`src/rtl/result_accumulator_writer_if.sv`:
```
// Handshake/bus bundle between the product source and result_accumulator_writer.
// acc_saturated exists only when ACC_SATURATE_EN is defined.
interface result_accumulator_writer_if #(
   parameter int MATRIX_C_ROWS      = 8,
   parameter int MATRIX_C_COLUMNS   = 8,
   parameter int MATRIX_C_MEM_DEPTH = 64,
   parameter int MATRIX_MEM_WIDTH   = 32
);
   localparam int AW = $clog2(MATRIX_C_MEM_DEPTH);
   localparam int CW = $clog2(MATRIX_C_ROWS * MATRIX_C_COLUMNS + 1);

   logic                        start;
   logic [MATRIX_MEM_WIDTH-1:0] mult_out;
   logic                        mult_done;
   logic [AW-1:0]               wr_address_c;
   logic [MATRIX_MEM_WIDTH-1:0] wr_data_c;
   logic                        wr_en_c;
   logic                        busy;
   logic                        done;
   logic [CW-1:0]               results_written;
   logic                        unexpected_product;
`ifdef ACC_SATURATE_EN
   logic                        acc_saturated;
`endif

   modport master (
      output start, mult_out, mult_done,
`ifdef ACC_SATURATE_EN
      input  acc_saturated,
`endif
      input  wr_address_c, wr_data_c, wr_en_c, busy, done,
      input  results_written, unexpected_product
   );

   modport slave (
      input  start, mult_out, mult_done,
`ifdef ACC_SATURATE_EN
      output acc_saturated,
`endif
      output wr_address_c, wr_data_c, wr_en_c, busy, done,
      output results_written, unexpected_product
   );
endinterface

```
`src/rtl/result_accumulator_writer.sv`:
```
// Sums each group of INNER_DIM products into one C entry and writes it row-major.
// Optional feature macro: ACC_SATURATE_EN (signed-saturating accumulation plus acc_saturated flag).
module result_accumulator_writer #(
   parameter int MATRIX_C_ROWS      = 8,
   parameter int MATRIX_C_COLUMNS   = 8,
   parameter int INNER_DIM          = 8,
   parameter int MATRIX_C_MEM_DEPTH = 64,
   parameter int MATRIX_MEM_WIDTH   = 32
) (
   input logic                      clk,
   input logic                      rst,
   result_accumulator_writer_if.slave bus
);
   localparam int W    = MATRIX_MEM_WIDTH;
   localparam int AW   = $clog2(MATRIX_C_MEM_DEPTH);
   localparam int CW   = $clog2(MATRIX_C_ROWS * MATRIX_C_COLUMNS + 1);
   // Degenerate dimensions of 1 still need a 1-bit counter that stays at zero.
   localparam int KW   = (INNER_DIM > 1) ? $clog2(INNER_DIM) : 1;
   localparam int COLW = (MATRIX_C_COLUMNS > 1) ? $clog2(MATRIX_C_COLUMNS) : 1;

   localparam logic [KW-1:0]   K_LAST          = KW'(INNER_DIM - 1);
   localparam logic [COLW-1:0] COL_LAST        = COLW'(MATRIX_C_COLUMNS - 1);
   localparam logic [AW-1:0]   ROW_STEP        = AW'(MATRIX_C_COLUMNS);
   localparam logic [AW-1:0]   LAST_ROW_OFFSET = AW'((MATRIX_C_ROWS - 1) * MATRIX_C_COLUMNS);

   typedef enum logic [0:0] {IDLE = 1'b0, ACCUM = 1'b1} state_t;

   state_t          state_q, state_d;
   logic [W-1:0]    acc_q, acc_d;
   logic [KW-1:0]   k_q, k_d;
   logic [COLW-1:0] col_q, col_d;
   logic [AW-1:0]   row_offset_q, row_offset_d;
   logic [AW-1:0]   wr_address_q, wr_address_d;
   logic [W-1:0]    wr_data_q, wr_data_d;
   logic            wr_en_q, wr_en_d;
   logic            busy_q, busy_d;
   logic            done_q, done_d;
   logic [CW-1:0]   results_written_q, results_written_d;
   logic            unexpected_q, unexpected_d;
   logic [W-1:0]    sum_s;
   logic            clamp_s;

`ifdef ACC_SATURATE_EN
   logic            acc_saturated_q, acc_saturated_d;

   // Signed add that pins to the extreme representable value on overflow.
   function automatic logic [W:0] sat_add(input logic [W-1:0] a, input logic [W-1:0] b);
      logic [W-1:0] raw;
      raw = a + b;
      if ((a[W-1] == b[W-1]) && (raw[W-1] != a[W-1])) begin
         sat_add = a[W-1] ? {1'b1, 1'b1, {(W-1){1'b0}}} : {1'b1, 1'b0, {(W-1){1'b1}}};
      end else begin
         sat_add = {1'b0, raw};
      end
   endfunction

   assign {clamp_s, sum_s} = sat_add(acc_q, bus.mult_out);
   assign bus.acc_saturated = acc_saturated_q;
`else
   assign sum_s   = acc_q + bus.mult_out;
   assign clamp_s = 1'b0;
`endif

   // Next-state and next-output computation for the accumulate/write FSM.
   always_comb begin
      state_d           = state_q;
      acc_d             = acc_q;
      k_d               = k_q;
      col_d             = col_q;
      row_offset_d      = row_offset_q;
      wr_address_d      = wr_address_q;
      wr_data_d         = wr_data_q;
      wr_en_d           = 1'b0;
      busy_d            = busy_q;
      done_d            = 1'b0;
      results_written_d = results_written_q;
      unexpected_d      = unexpected_q;
`ifdef ACC_SATURATE_EN
      acc_saturated_d   = acc_saturated_q;
`endif
      case (state_q)
         IDLE: begin
            if (bus.start) begin
               state_d           = ACCUM;
               busy_d            = 1'b1;
               acc_d             = {W{1'b0}};
               k_d               = {KW{1'b0}};
               col_d             = {COLW{1'b0}};
               row_offset_d      = {AW{1'b0}};
               results_written_d = {CW{1'b0}};
               unexpected_d      = 1'b0;
`ifdef ACC_SATURATE_EN
               acc_saturated_d   = 1'b0;
`endif
            end else if (bus.mult_done) begin
               unexpected_d = 1'b1;
            end else begin
               unexpected_d = unexpected_q;
            end
         end
         ACCUM: begin
            if (bus.mult_done) begin
`ifdef ACC_SATURATE_EN
               acc_saturated_d = acc_saturated_q | clamp_s;
`endif
               if (k_q == K_LAST) begin
                  // Group complete: emit the sum and restart the accumulator with no bubble.
                  wr_en_d           = 1'b1;
                  wr_data_d         = sum_s;
                  wr_address_d      = row_offset_q + AW'(col_q);
                  results_written_d = results_written_q + CW'(1);
                  acc_d             = {W{1'b0}};
                  k_d               = {KW{1'b0}};
                  if (col_q == COL_LAST) begin
                     col_d        = {COLW{1'b0}};
                     row_offset_d = row_offset_q + ROW_STEP;
                  end else begin
                     col_d = col_q + COLW'(1);
                  end
                  if ((col_q == COL_LAST) && (row_offset_q == LAST_ROW_OFFSET)) begin
                     state_d = IDLE;
                     busy_d  = 1'b0;
                     done_d  = 1'b1;
                  end else begin
                     state_d = ACCUM;
                  end
               end else begin
                  acc_d = sum_s;
                  k_d   = k_q + KW'(1);
               end
            end else begin
               acc_d = acc_q;
            end
         end
         default: begin
            state_d = IDLE;
            busy_d  = 1'b0;
         end
      endcase
   end

   // State and registered-output flops with synchronous reset.
   always_ff @(posedge clk) begin
      if (rst) begin
         state_q           <= IDLE;
         acc_q             <= {W{1'b0}};
         k_q               <= {KW{1'b0}};
         col_q             <= {COLW{1'b0}};
         row_offset_q      <= {AW{1'b0}};
         wr_address_q      <= {AW{1'b0}};
         wr_data_q         <= {W{1'b0}};
         wr_en_q           <= 1'b0;
         busy_q            <= 1'b0;
         done_q            <= 1'b0;
         results_written_q <= {CW{1'b0}};
         unexpected_q      <= 1'b0;
`ifdef ACC_SATURATE_EN
         acc_saturated_q   <= 1'b0;
`endif
      end else begin
         state_q           <= state_d;
         acc_q             <= acc_d;
         k_q               <= k_d;
         col_q             <= col_d;
         row_offset_q      <= row_offset_d;
         wr_address_q      <= wr_address_d;
         wr_data_q         <= wr_data_d;
         wr_en_q           <= wr_en_d;
         busy_q            <= busy_d;
         done_q            <= done_d;
         results_written_q <= results_written_d;
         unexpected_q      <= unexpected_d;
`ifdef ACC_SATURATE_EN
         acc_saturated_q   <= acc_saturated_d;
`endif
      end
   end

   assign bus.wr_address_c       = wr_address_q;
   assign bus.wr_data_c          = wr_data_q;
   assign bus.wr_en_c            = wr_en_q;
   assign bus.busy               = busy_q;
   assign bus.done               = done_q;
   assign bus.results_written    = results_written_q;
   assign bus.unexpected_product = unexpected_q;
endmodule

```
`src/flat_wrapper.sv`:
```
// flat-port wrapper written by rule: the top's interface ports become plain ports
module result_accumulator_writer_flat 
#(
   parameter int MATRIX_C_ROWS      = 8,
   parameter int MATRIX_C_COLUMNS   = 8,
   parameter int INNER_DIM          = 8,
   parameter int MATRIX_C_MEM_DEPTH = 64,
   parameter int MATRIX_MEM_WIDTH   = 32
)
  (clk, rst, bus_start, bus_mult_out, bus_mult_done, bus_wr_address_c, bus_wr_data_c, bus_wr_en_c, bus_busy, bus_done, bus_results_written, bus_unexpected_product);
  result_accumulator_writer_if #(.MATRIX_C_ROWS(MATRIX_C_ROWS), .MATRIX_C_COLUMNS(MATRIX_C_COLUMNS), .MATRIX_C_MEM_DEPTH(MATRIX_C_MEM_DEPTH), .MATRIX_MEM_WIDTH(MATRIX_MEM_WIDTH)) bus_i ();
  input logic clk;
  input logic rst;
  input wire logic [$bits(bus_i.start)-1:0] bus_start;
  input wire logic [$bits(bus_i.mult_out)-1:0] bus_mult_out;
  input wire logic [$bits(bus_i.mult_done)-1:0] bus_mult_done;
  output wire logic [$bits(bus_i.wr_address_c)-1:0] bus_wr_address_c;
  output wire logic [$bits(bus_i.wr_data_c)-1:0] bus_wr_data_c;
  output wire logic [$bits(bus_i.wr_en_c)-1:0] bus_wr_en_c;
  output wire logic [$bits(bus_i.busy)-1:0] bus_busy;
  output wire logic [$bits(bus_i.done)-1:0] bus_done;
  output wire logic [$bits(bus_i.results_written)-1:0] bus_results_written;
  output wire logic [$bits(bus_i.unexpected_product)-1:0] bus_unexpected_product;
  assign bus_i.start = bus_start;
  assign bus_i.mult_out = bus_mult_out;
  assign bus_i.mult_done = bus_mult_done;
  assign bus_wr_address_c = bus_i.wr_address_c;
  assign bus_wr_data_c = bus_i.wr_data_c;
  assign bus_wr_en_c = bus_i.wr_en_c;
  assign bus_busy = bus_i.busy;
  assign bus_done = bus_i.done;
  assign bus_results_written = bus_i.results_written;
  assign bus_unexpected_product = bus_i.unexpected_product;
  result_accumulator_writer #(.MATRIX_C_ROWS(MATRIX_C_ROWS), .MATRIX_C_COLUMNS(MATRIX_C_COLUMNS), .INNER_DIM(INNER_DIM), .MATRIX_C_MEM_DEPTH(MATRIX_C_MEM_DEPTH), .MATRIX_MEM_WIDTH(MATRIX_MEM_WIDTH)) u_core (.clk(clk), .rst(rst), .bus(bus_i));
endmodule
```
`config.mk`:
```
export PLATFORM = ihp-sg13g2
export DESIGN_NAME = result_accumulator_writer_flat
export DESIGN_NICKNAME = d
export VERILOG_FILES = /design/src/rtl/result_accumulator_writer_if.sv /design/src/rtl/result_accumulator_writer.sv /design/src/flat_wrapper.sv
export SDC_FILE = /design/constraint.sdc
export NUM_CORES = 1
export LEC_CHECK = 0
export ABC_CLOCK_PERIOD_IN_PS = 3400
export BUFFER_PORTS_ARGS = -buffer_cell sg13g2_buf_2
export CELL_PAD_IN_SITES_DETAIL_PLACEMENT = 0
export CELL_PAD_IN_SITES_GLOBAL_PLACEMENT = 1
export CORE_UTILIZATION = 50
export DETAILED_ROUTE_END_ITERATION = 10
export HOLD_SLACK_MARGIN = 0.02
export PLACE_DENSITY_LB_ADDON = 0.12
export REMOVE_ABC_BUFFERS = 1
export SKIP_LAST_GASP = 1
export SLEW_MARGIN = 20
export SYNTH_ARGS = -nofsm -noshare
export SYNTH_HDL_FRONTEND = slang
export SYNTH_SLANG_ARGS = --single-unit
```
`constraint.sdc`:
```
create_clock -name clk -period 3.4 [get_ports clk]
set_clock_uncertainty 0.2 [all_clocks]
set_input_delay 0.68 -clock clk [delete_from_list [all_inputs] [get_ports clk]]
set_output_delay 0.68 -clock clk [all_outputs]
set_load 0.005 [all_outputs]
```
======== Word-level counts from Yosys, hierarchy flattened ========
Index checks and enable logic that the tools add are counted.
storage, ports and cells
  input bits .............................. 36
  flip-flop bits (word level) ............. 94
  output and inout bits ................... 49
  word-level logic and storage cells ...... 74
operators by class
  bitwise operators ....................... 3
  reduce and logical (&&, ||, !) cells .... 10
  multiplexer cells ....................... 35
  equal/unequal tests ..................... 8
  $add $sub $neg .......................... 6
operator list
  operator                                                       number
  32-bit 2-to-1 mux                                              3
  32-bit case mux with 2 select lines                            1
  32-bit adder                                                   1
  6-bit 2-to-1 mux                                               4
  7-bit 2-to-1 mux                                               3
  3-bit 2-to-1 mux                                               6
  7-bit case mux with 2 select lines                             1
  1-bit 2-to-1 mux                                               12
  3-bit case mux with 2 select lines                             2
  6-bit case mux with 2 select lines                             1
  2-bit != test, second input constant                           5
  4-bit AND reduction                                            2
  7-bit by 1-bit adder with 7-bit output, second input constant  1
  3-bit by 1-bit adder with 3-bit output, second input constant  2
  6-bit by 3-bit adder with 6-bit output                         1
  6-bit by 4-bit adder with 6-bit output, second input constant  1
  3-bit equality test, second input constant                     2
  6-bit equality test, second input constant                     1
  3-bit AND reduction                                            2
  1-bit case mux with 2 select lines                             2
  2-bit AND reduction                                            2
  4-bit OR reduction                                             1
  1-bit NOT                                                      3
  3-bit OR reduction                                             1
  2 further kinds                                                2

======== Longest topological paths before layout ========
Gate-level depths: netlist (run 1).
  depth after elaboration ................. 6
  gate-level depth with buffers ........... 14
  depth with buffers taken out ............ 11

======== Least setup slack after synthesis (run 1) ========
OpenSTA, ideal clock, no wires.
  path type ............................... input to register
  start point ............................. in bus_mult_out[5]
  end point ............................... reg u_core.wr_data_q[30], in the netlist u_core.bus.wr_data_c[30]
  buffers on the path ..................... 1
  setup slack ............................. 0.884 ns
  stages on the path ...................... 12
  arrival time ............................ 2.193 ns
  cell sequence ........................... or2_2 and4_1 a221oi_1 o21ai_1 buf_4 a221oi_1 or4_2 nand3_1 a221oi_1 or3_1 nand3_1 a21oi_1
between the ends
  word-level cells in the longest chain between the ends .. 1
RTL lines
  element                 RTL line                          source
  start: declaration      flat_wrapper.sv:15                input wire logic [$bits(bus_i.mult_out)-1:0] bus_mult_out;
  32-bit adder            result_accumulator_writer.sv:60   assign sum_s = acc_q + bus.mult_out;
  end signal: assignment  result_accumulator_writer.sv:151  wr_data_q <= {W{1'b0}};
  end signal: assignment  result_accumulator_writer.sv:167  wr_data_q <= wr_data_d;
  end: declaration        result_accumulator_writer.sv:34   logic [W-1:0] wr_data_q, wr_data_d;
Every way passes these cells.
A chain may end at the register's enable or synchronous reset.

======== Worst setup path after layout (run 1) ========
  start point ............................. in bus_mult_out[0]
  end point ............................... reg u_core.wr_data_q[30], in the netlist u_core.bus.wr_data_c[30]
The elaborated chain is that of the path after synthesis.

==> results of run 1 <==
==> kinds of logic after synthesis <==
| family | after synthesis | synth area share (%) |
|---|---|---|
| AOI/OAI and AO/OA | 195 | 17.5 |
| muxes | 2 | 0.324 |
| and+or+nand+nor | 342 | 25.3 |
| buffers and inverters | 90 | 7.21 |
| xor gates and xnor gates | 75 | 9.72 |
| other | 1 | 0.0648 |
| DFF | 91 | 39.8 |
==> sequential cells by signal, indices dropped and copies added, names as in the netlist <==
| signal | count |
|---|---|
| u_core.acc_q | 32 |
| u_core.bus.done | 1 |
| u_core.state_q | 1 |
| u_core.bus.busy | 1 |
| u_core.k_q | 3 |
| u_core.bus.results_written | 7 |
| u_core.bus.wr_data_c | 32 |
| u_core.col_q | 3 |
| u_core.bus.wr_en_c | 1 |
| u_core.bus.unexpected_product | 1 |
| u_core.row_offset_q | 3 |
| u_core.bus.wr_address_c | 6 |
==> critical path, delay by kind of cell <==
kind | cells | cell delay, ns
simple gates | 4 | 0.57
buf+inv | 1 | 0.08
compound gates | 7 | 1.34
==> final timing paths <==
check | to | slack (ns)
max | u_core.bus.wr_data_c[30] | 0.68
min | u_core.bus.unexpected_product | 0.09
max reg2reg | u_core.bus.wr_data_c[31] | 0.90
min reg2reg | u_core.bus.unexpected_product | 0.09
==> layer usage <==
metal / part of all wire (%) / vias to the layer above / GRT usage (%) / wire, µm
Metal3: 42 / 127 / 13.4 / 9280
Metal4: 2.6 / 0 / 0.0132 / 565
Metal5: 0 / - / 0 / 0
Metal2: 55 / 2516 / 23.5 / 12200
Metal1: - / 3015 / - / -
==> synth_stat cells <==
cell type | instances | area [µm²]
nor2_1 | 109 | 791
nand2_1 | 93 | 675
dfrbpq_1 | 91 | 4460
a21oi_1 | 78 | 708
o21ai_1 | 57 | 517
buf_1 | 47 | 341
xnor2_1 | 46 | 668
nor3_1 | 36 | 327
xor2_1 | 29 | 421
inv_1 | 25 | 136
a21o_1 | 24 | 305
a22oi_1 | 24 | 260
nand3_1 | 24 | 218
and2_1 | 18 | 163
or2_1 | 13 | 118
nand2b_1 | 12 | 109
a221oi_1 | 11 | 160
buf_8 | 10 | 236
nand4_1 | 10 | 109
nand3b_1 | 5 | 63.5
nor2b_1 | 5 | 45.4
and3_1 | 4 | 50.8
buf_2 | 4 | 36.3
buf_4 | 4 | 58.1
nor4_1 | 3 | 32.7
or3_1 | 3 | 38.1
and4_1 | 2 | 29.0
mux2_1 | 2 | 36.3
a21oi_2 | 1 | 14.5
and4_2 | 1 | 16.3
nor2_2 | 1 | 10.9
or2_2 | 1 | 10.9
or3_2 | 1 | 14.5
or4_2 | 1 | 16.3
tiehi | 1 | 7.26
==> final cells by class <==
class	count	area (µm²)	area share [%]
multi-input cells	614	5930	45.4
tie cells	91	660	5.06
clock buffers	17	749	5.74
flip-flops and latches	91	4460	34.2
inverters	25	136	1.04
clock inverters	5	27.2	0.209
repair buffers	129	1090	8.34
==> power by group through the flow <==
stage	Sequential [µW]	Combinational, µW	Clock, µW
2_1_floorplan	1500	162	0
3_3_place_gp	1500	241	0
3_5_place_dp	1510	247	0
4_1_cts	1490	248	1070
5_1_grt	1490	282	1120
6_report	1490	250	1050
==> through the flow <==
step | hold WS, ns | total power [µW] | setup WS [ns] | area [µm²]
CTS | 0.0927 | 2810 | 0.711 | 13000
detailed placement | 0.0828 | 1750 | 0.401 | 12300
global placement | 0.0767 | 1750 | 0.434 | 12300
finish | 0.0873 | 2790 | 0.684 | 13000
global route | 0.102 | 2890 | 0.478 | 13000
floorplan | 0.0693 | 1670 | 0.779 | 11200
==> flow_metrics.env, run 1 <==
export IMPL_slew_headroom_pct=80.9
export IMPL_cts_setup_buffers=0
export IMPL_avgRoutedWirePerCell_um=22.7
export IMPL_drc_errors=0
export IMPL_grt_pass1_vias=5652
export IMPL_synth_cell_type_count=35
export IMPL_overflow=0
export IMPL_layout_cells_non_filler=972
export IMPL_io_pins=85
export IMPL_clk_pin_slew_ns=0.03
export IMPL_cts_made_buffers=17
export IMPL_maxSlewViolCount=0
export IMPL_max_freq_mhz=368
export IMPL_grt_setup_unrepaired="no"
export IMPL_holdPathStages=2
export IMPL_fin_crit_sh_pct=79.9
export IMPL_globalplace_congestion=0.487
export IMPL_startpoint="bus_mult_out[0]"
export IMPL_cts_tree="built"
export IMPL_path_class="in -> reg"
export IMPL_clockRootBuffer="buf_8"
export IMPL_fin_util_pct=59.3
export IMPL_io_buffers=84
export IMPL_arrival_ns=2.69
export IMPL_initialDrtViolationCount=317
export IMPL_hold_class="reg -> reg"
export IMPL_gr_usage_all_layers_pct=8.96
export IMPL_htreeDepth=4
export IMPL_grt_max_degree=17
export IMPL_powerDensity_nw_per_um2=214
export IMPL_drtAntennaViolNets=0
export IMPL_p_clk_share_pct=37.6
export IMPL_core_area_um2=22000
export IMPL_final_nets=1005
export IMPL_cp_common_cell="a221oi_1"
export IMPL_syn_avg_cell_area_um2=14.1
export IMPL_mostFrequentLayoutCell="nor2_1"
export IMPL_cp_slowest_stage_delay_ns=0.29
export IMPL_hold_viol=0
export IMPL_cts_resized=0
export IMPL_syn_area_um2=11200
export IMPL_synthCells=796
export IMPL_p_switching_uw=511
export IMPL_ys_seq_elements=91
export IMPL_tns_ns=0
export IMPL_hpwl_um=17300
export IMPL_worstReg2RegStart="u_core.acc_q[1]"
export IMPL_critPathCaptureType="register"
export IMPL_cp_slowest_cell="a221oi_1"
export IMPL_layout_common_cells="109 x nor2_1, 93 x nand2_1, 91 x dfrbpq_1, 91 x tiehi, 84 x buf_2"
export IMPL_yosysSeqAreaShare_pct=39.8
export IMPL_vdd_drop_max_mv=1.80
export IMPL_die_h_um=185
export IMPL_via_per_inst=5.82
export IMPL_clock_latency_ns=0.30
export IMPL_die_w_um=185
export IMPL_period_needed_ns=2.72
export IMPL_seqPwrFrac_pct=53.5
export IMPL_tap_cells=0
export IMPL_drt_wl_total_um=22000
export IMPL_vias=5658
export IMPL_syn2layout_area_growth_pct=16.5
export IMPL_swShare_pct=18.3
export IMPL_drv_fanout=1
export IMPL_antenna_cells=0
export IMPL_worstHoldStart="u_core.bus.unexpected_product"
export IMPL_dr_pass1_iters=4
export IMPL_antenna_found_initial=0
export IMPL_clock_sinks=91
export IMPL_setup_violations=0
export IMPL_drv_cap=0
export IMPL_ys_warn_count=1
export IMPL_status="finished, violations left"
export IMPL_violations="fanout limit"
export IMPL_leakagePower_uw=0.607
export IMPL_combPwrFrac_pct=9.0
export IMPL_cts_hold_buffers=0
export IMPL_start_kind="input pin"
export IMPL_grt_pass1_wl_um=35800
export IMPL_clk_path_buf_depth=2
export IMPL_cp_cell_sequence="buf_2, a22oi_1, o21ai_1, a221oi_1, o21ai_1, a221oi_1, or4_2, nand3_1, a221oi_1, or3_1, nand3_1, a21oi_1"
export IMPL_p_int_uw=2280
export IMPL_cp_required_ns=3.38
export IMPL_start_util_pct=50.9
export IMPL_rr_worst_depth=12
export IMPL_worst_pin_slew_ns=0.478
export IMPL_crit_fanout=5
export IMPL_rows=39
export IMPL_drive_gt1_share_pct=11.0
export IMPL_dieArea_um2=34100
export IMPL_placed_cells=950
export IMPL_fill_cells=1282
No activity file was read; power rests on OpenSTA's default activity.
==> run 2, diff against run 1 <==
--- a/config.mk
+++ b/config.mk
@@ -5,11 +5,11 @@
 export SDC_FILE = /design/constraint.sdc
 export NUM_CORES = 1
 export LEC_CHECK = 0
-export ABC_CLOCK_PERIOD_IN_PS = 3400
+export ABC_CLOCK_PERIOD_IN_PS = 2720
 export BUFFER_PORTS_ARGS = -buffer_cell sg13g2_buf_2
 export CELL_PAD_IN_SITES_DETAIL_PLACEMENT = 0
 export CELL_PAD_IN_SITES_GLOBAL_PLACEMENT = 1
-export CORE_UTILIZATION = 50
+export CORE_UTILIZATION = 46
 export DETAILED_ROUTE_END_ITERATION = 10
 export HOLD_SLACK_MARGIN = 0.02
 export PLACE_DENSITY_LB_ADDON = 0.12
==> constraint.sdc (replaced) <==
create_clock -name clk -period 2.72 [get_ports clk]
set_clock_uncertainty 0.2 [all_clocks]
set_input_delay 0.544 -clock clk [delete_from_list [all_inputs] [get_ports clk]]
set_output_delay 0.544 -clock clk [all_outputs]
set_load 0.005 [all_outputs]
==> run 2 against run 1 <==
Compared with the run above:
- the run still ends with fanout limit unresolved
- global-route usage decreased by 0.61 points
- sequential cell count unchanged
- critical path depth rose by 3
- combinational power increased by 26%
- worst setup slack worse by 0.42 ns
- wire length is 0.89% higher
- largest cell class unchanged
==> flow_metrics.env, run 2 (synthesis gave the netlist of run 1 again) <==
export IMPL_status="finished, violations left"
export IMPL_violations="fanout limit"
export IMPL_via_per_inst=5.73
export IMPL_dr_pass1_iters=4
export IMPL_multi_input_area_um2=5930
export IMPL_grt_pass1_wl_um=35400
export IMPL_drv_cap=0
export IMPL_antenna_found_initial=0
export IMPL_powerDensity_nw_per_um2=266
export IMPL_max_freq_mhz=407
export IMPL_worst_pin_slew_ns=0.406
export IMPL_drt_wl_total_um=22200
export IMPL_die_h_um=191
export IMPL_grt_pass1_vias=5621
export IMPL_htreeDepth=4
export IMPL_arrival_ns=2.44
export IMPL_startpoint="bus_mult_out[4]"
export IMPL_clk_path_buf_depth=2
export IMPL_dpl_worst_slack_ns=-0.0565
export IMPL_clock_latency_ns=0.31
export IMPL_start_util_pct=47.6
export IMPL_cts_setup_buffers=0
export IMPL_gr_usage_all_layers_pct=8.35
export IMPL_drtAntennaViolNets=0
export IMPL_worstHoldStart="u_core.bus.unexpected_product"
export IMPL_dieArea_um2=36500
export IMPL_maxSlewViolCount=0
export IMPL_mostFrequentLayoutCell="nor2_1"
export IMPL_start_kind="input pin"
export IMPL_fin_util_pct=55.8
export IMPL_clock_sinks=91
export IMPL_grt_max_degree=17
export IMPL_cp_required_ns=2.70
export IMPL_syn2layout_area_growth_pct=17.3
export IMPL_seq_area_um2=4460
export IMPL_die_w_um=191
export IMPL_cts_resized=0
export IMPL_cts_tree="built"
export IMPL_fill_cells=1361
export IMPL_hold_class="reg -> reg"
export IMPL_place_area_um2=12400
export IMPL_io_pins=85
export IMPL_setup_violations=0
export IMPL_core_area_um2=23500
export IMPL_fin_crit_sh_pct=90.3
export IMPL_cts_hold_buffers=0
export IMPL_clockRootBuffer="buf_8"
export IMPL_io_buffers=84
export IMPL_leakagePower_uw=0.707
export IMPL_slew_headroom_pct=83.8
export IMPL_wl_metal3_um=9600
export IMPL_globalplace_congestion=0.493
export IMPL_layout_common_cells="109 x nor2_1, 93 x nand2_1, 91 x dfrbpq_1, 91 x tiehi, 87 x buf_2"
export IMPL_vdd_drop_max_mv=5.92
export IMPL_critPathCaptureType="register"
export IMPL_drc_errors=0
export IMPL_grt_setup_unrepaired="no"
export IMPL_clk_pin_slew_ns=0.03
export IMPL_wl_metal4_um=406
export IMPL_antenna_cells=0
export IMPL_fin_area_um2=13100
export IMPL_worst_hold_slack_ns=0.0841
export IMPL_avgRoutedWirePerCell_um=22.6
export IMPL_wirelength_metal2_um=12200
export IMPL_setup_ws_ns=0.264
export IMPL_path_class="in -> reg"
export IMPL_hpwl_um=17400
export IMPL_period_needed_ns=2.46
export IMPL_hold_viol=0
export IMPL_cts_made_buffers=17
export IMPL_crit_fanout=7
export IMPL_drv_fanout=1
export IMPL_worstReg2RegStart="u_core.acc_q[4]"
export IMPL_final_nets=1016
export IMPL_overflow=0
export IMPL_vias=5635
export IMPL_initialDrtViolationCount=347
export IMPL_drive_gt1_share_pct=11.2
export IMPL_rows=40
export IMPL_tap_cells=0
-- run 2: worst paths after layout --
kind / endpoint / slack (ns) / cells after the start
worst max-delay path: u_core.acc_q[31] / 0.26 / 15
worst max register to register: u_core.acc_q[31] / 0.30 / 14
worst min register to register: u_core.bus.unexpected_product / 0.08 / 2
worst min-delay path: u_core.bus.unexpected_product / 0.08 / 2
-- run 2: per-stage QoR --
step,total power [µW],TNS [ns],instances
finish,3500,0,983
global route,3630,0,983
CTS,3530,0,983
detailed placement,2200,-0.113,961
global placement,2190,0,961
floorplan,2080,0,821
-- run 2: where the power goes --
part | total, µW | internal, µW | switching (µW)
logic | 316 | 123 | 193
registers | 1870 | 1840 | 22.0
clock network | 1320 | 887 | 429
total | 3500 | 2850 | 644
-- run 2: cell type report --
type | count | area share (%)
clock buffer | 17 | 5.71
clock inverter | 5 | 0.207
inverter | 25 | 1.04
multi-input combinational | 614 | 45.1
sequential | 91 | 33.9
tie | 91 | 5.03
timing repair buffer | 140 | 8.94
-- run 2: worst max-delay path: stages --
cell      delay [ns]
buf_2           0.07
xor2_1          0.11
and4_1          0.20
a221oi_1        0.09
buf_2           0.11
o21ai_1         0.13
buf_1           0.16
a21o_1          0.16
nand4_1         0.11
a22oi_1         0.13
buf_2           0.15
a21o_1          0.09
nand4_1         0.18
nand3b_1        0.16
o21ai_1         0.05
-- run 2: routing by layer --
| layer | vias up | part of all wire (%) | GRT usage (%) |
|---|---|---|---|
| Metal1 | 3038 | - | - |
| Metal5 | - | 0 | 0 |
| Metal3 | 91 | 43 | 12.9 |
| Metal4 | 0 | 1.8 | 0 |
| Metal2 | 2506 | 55 | 21.4 |
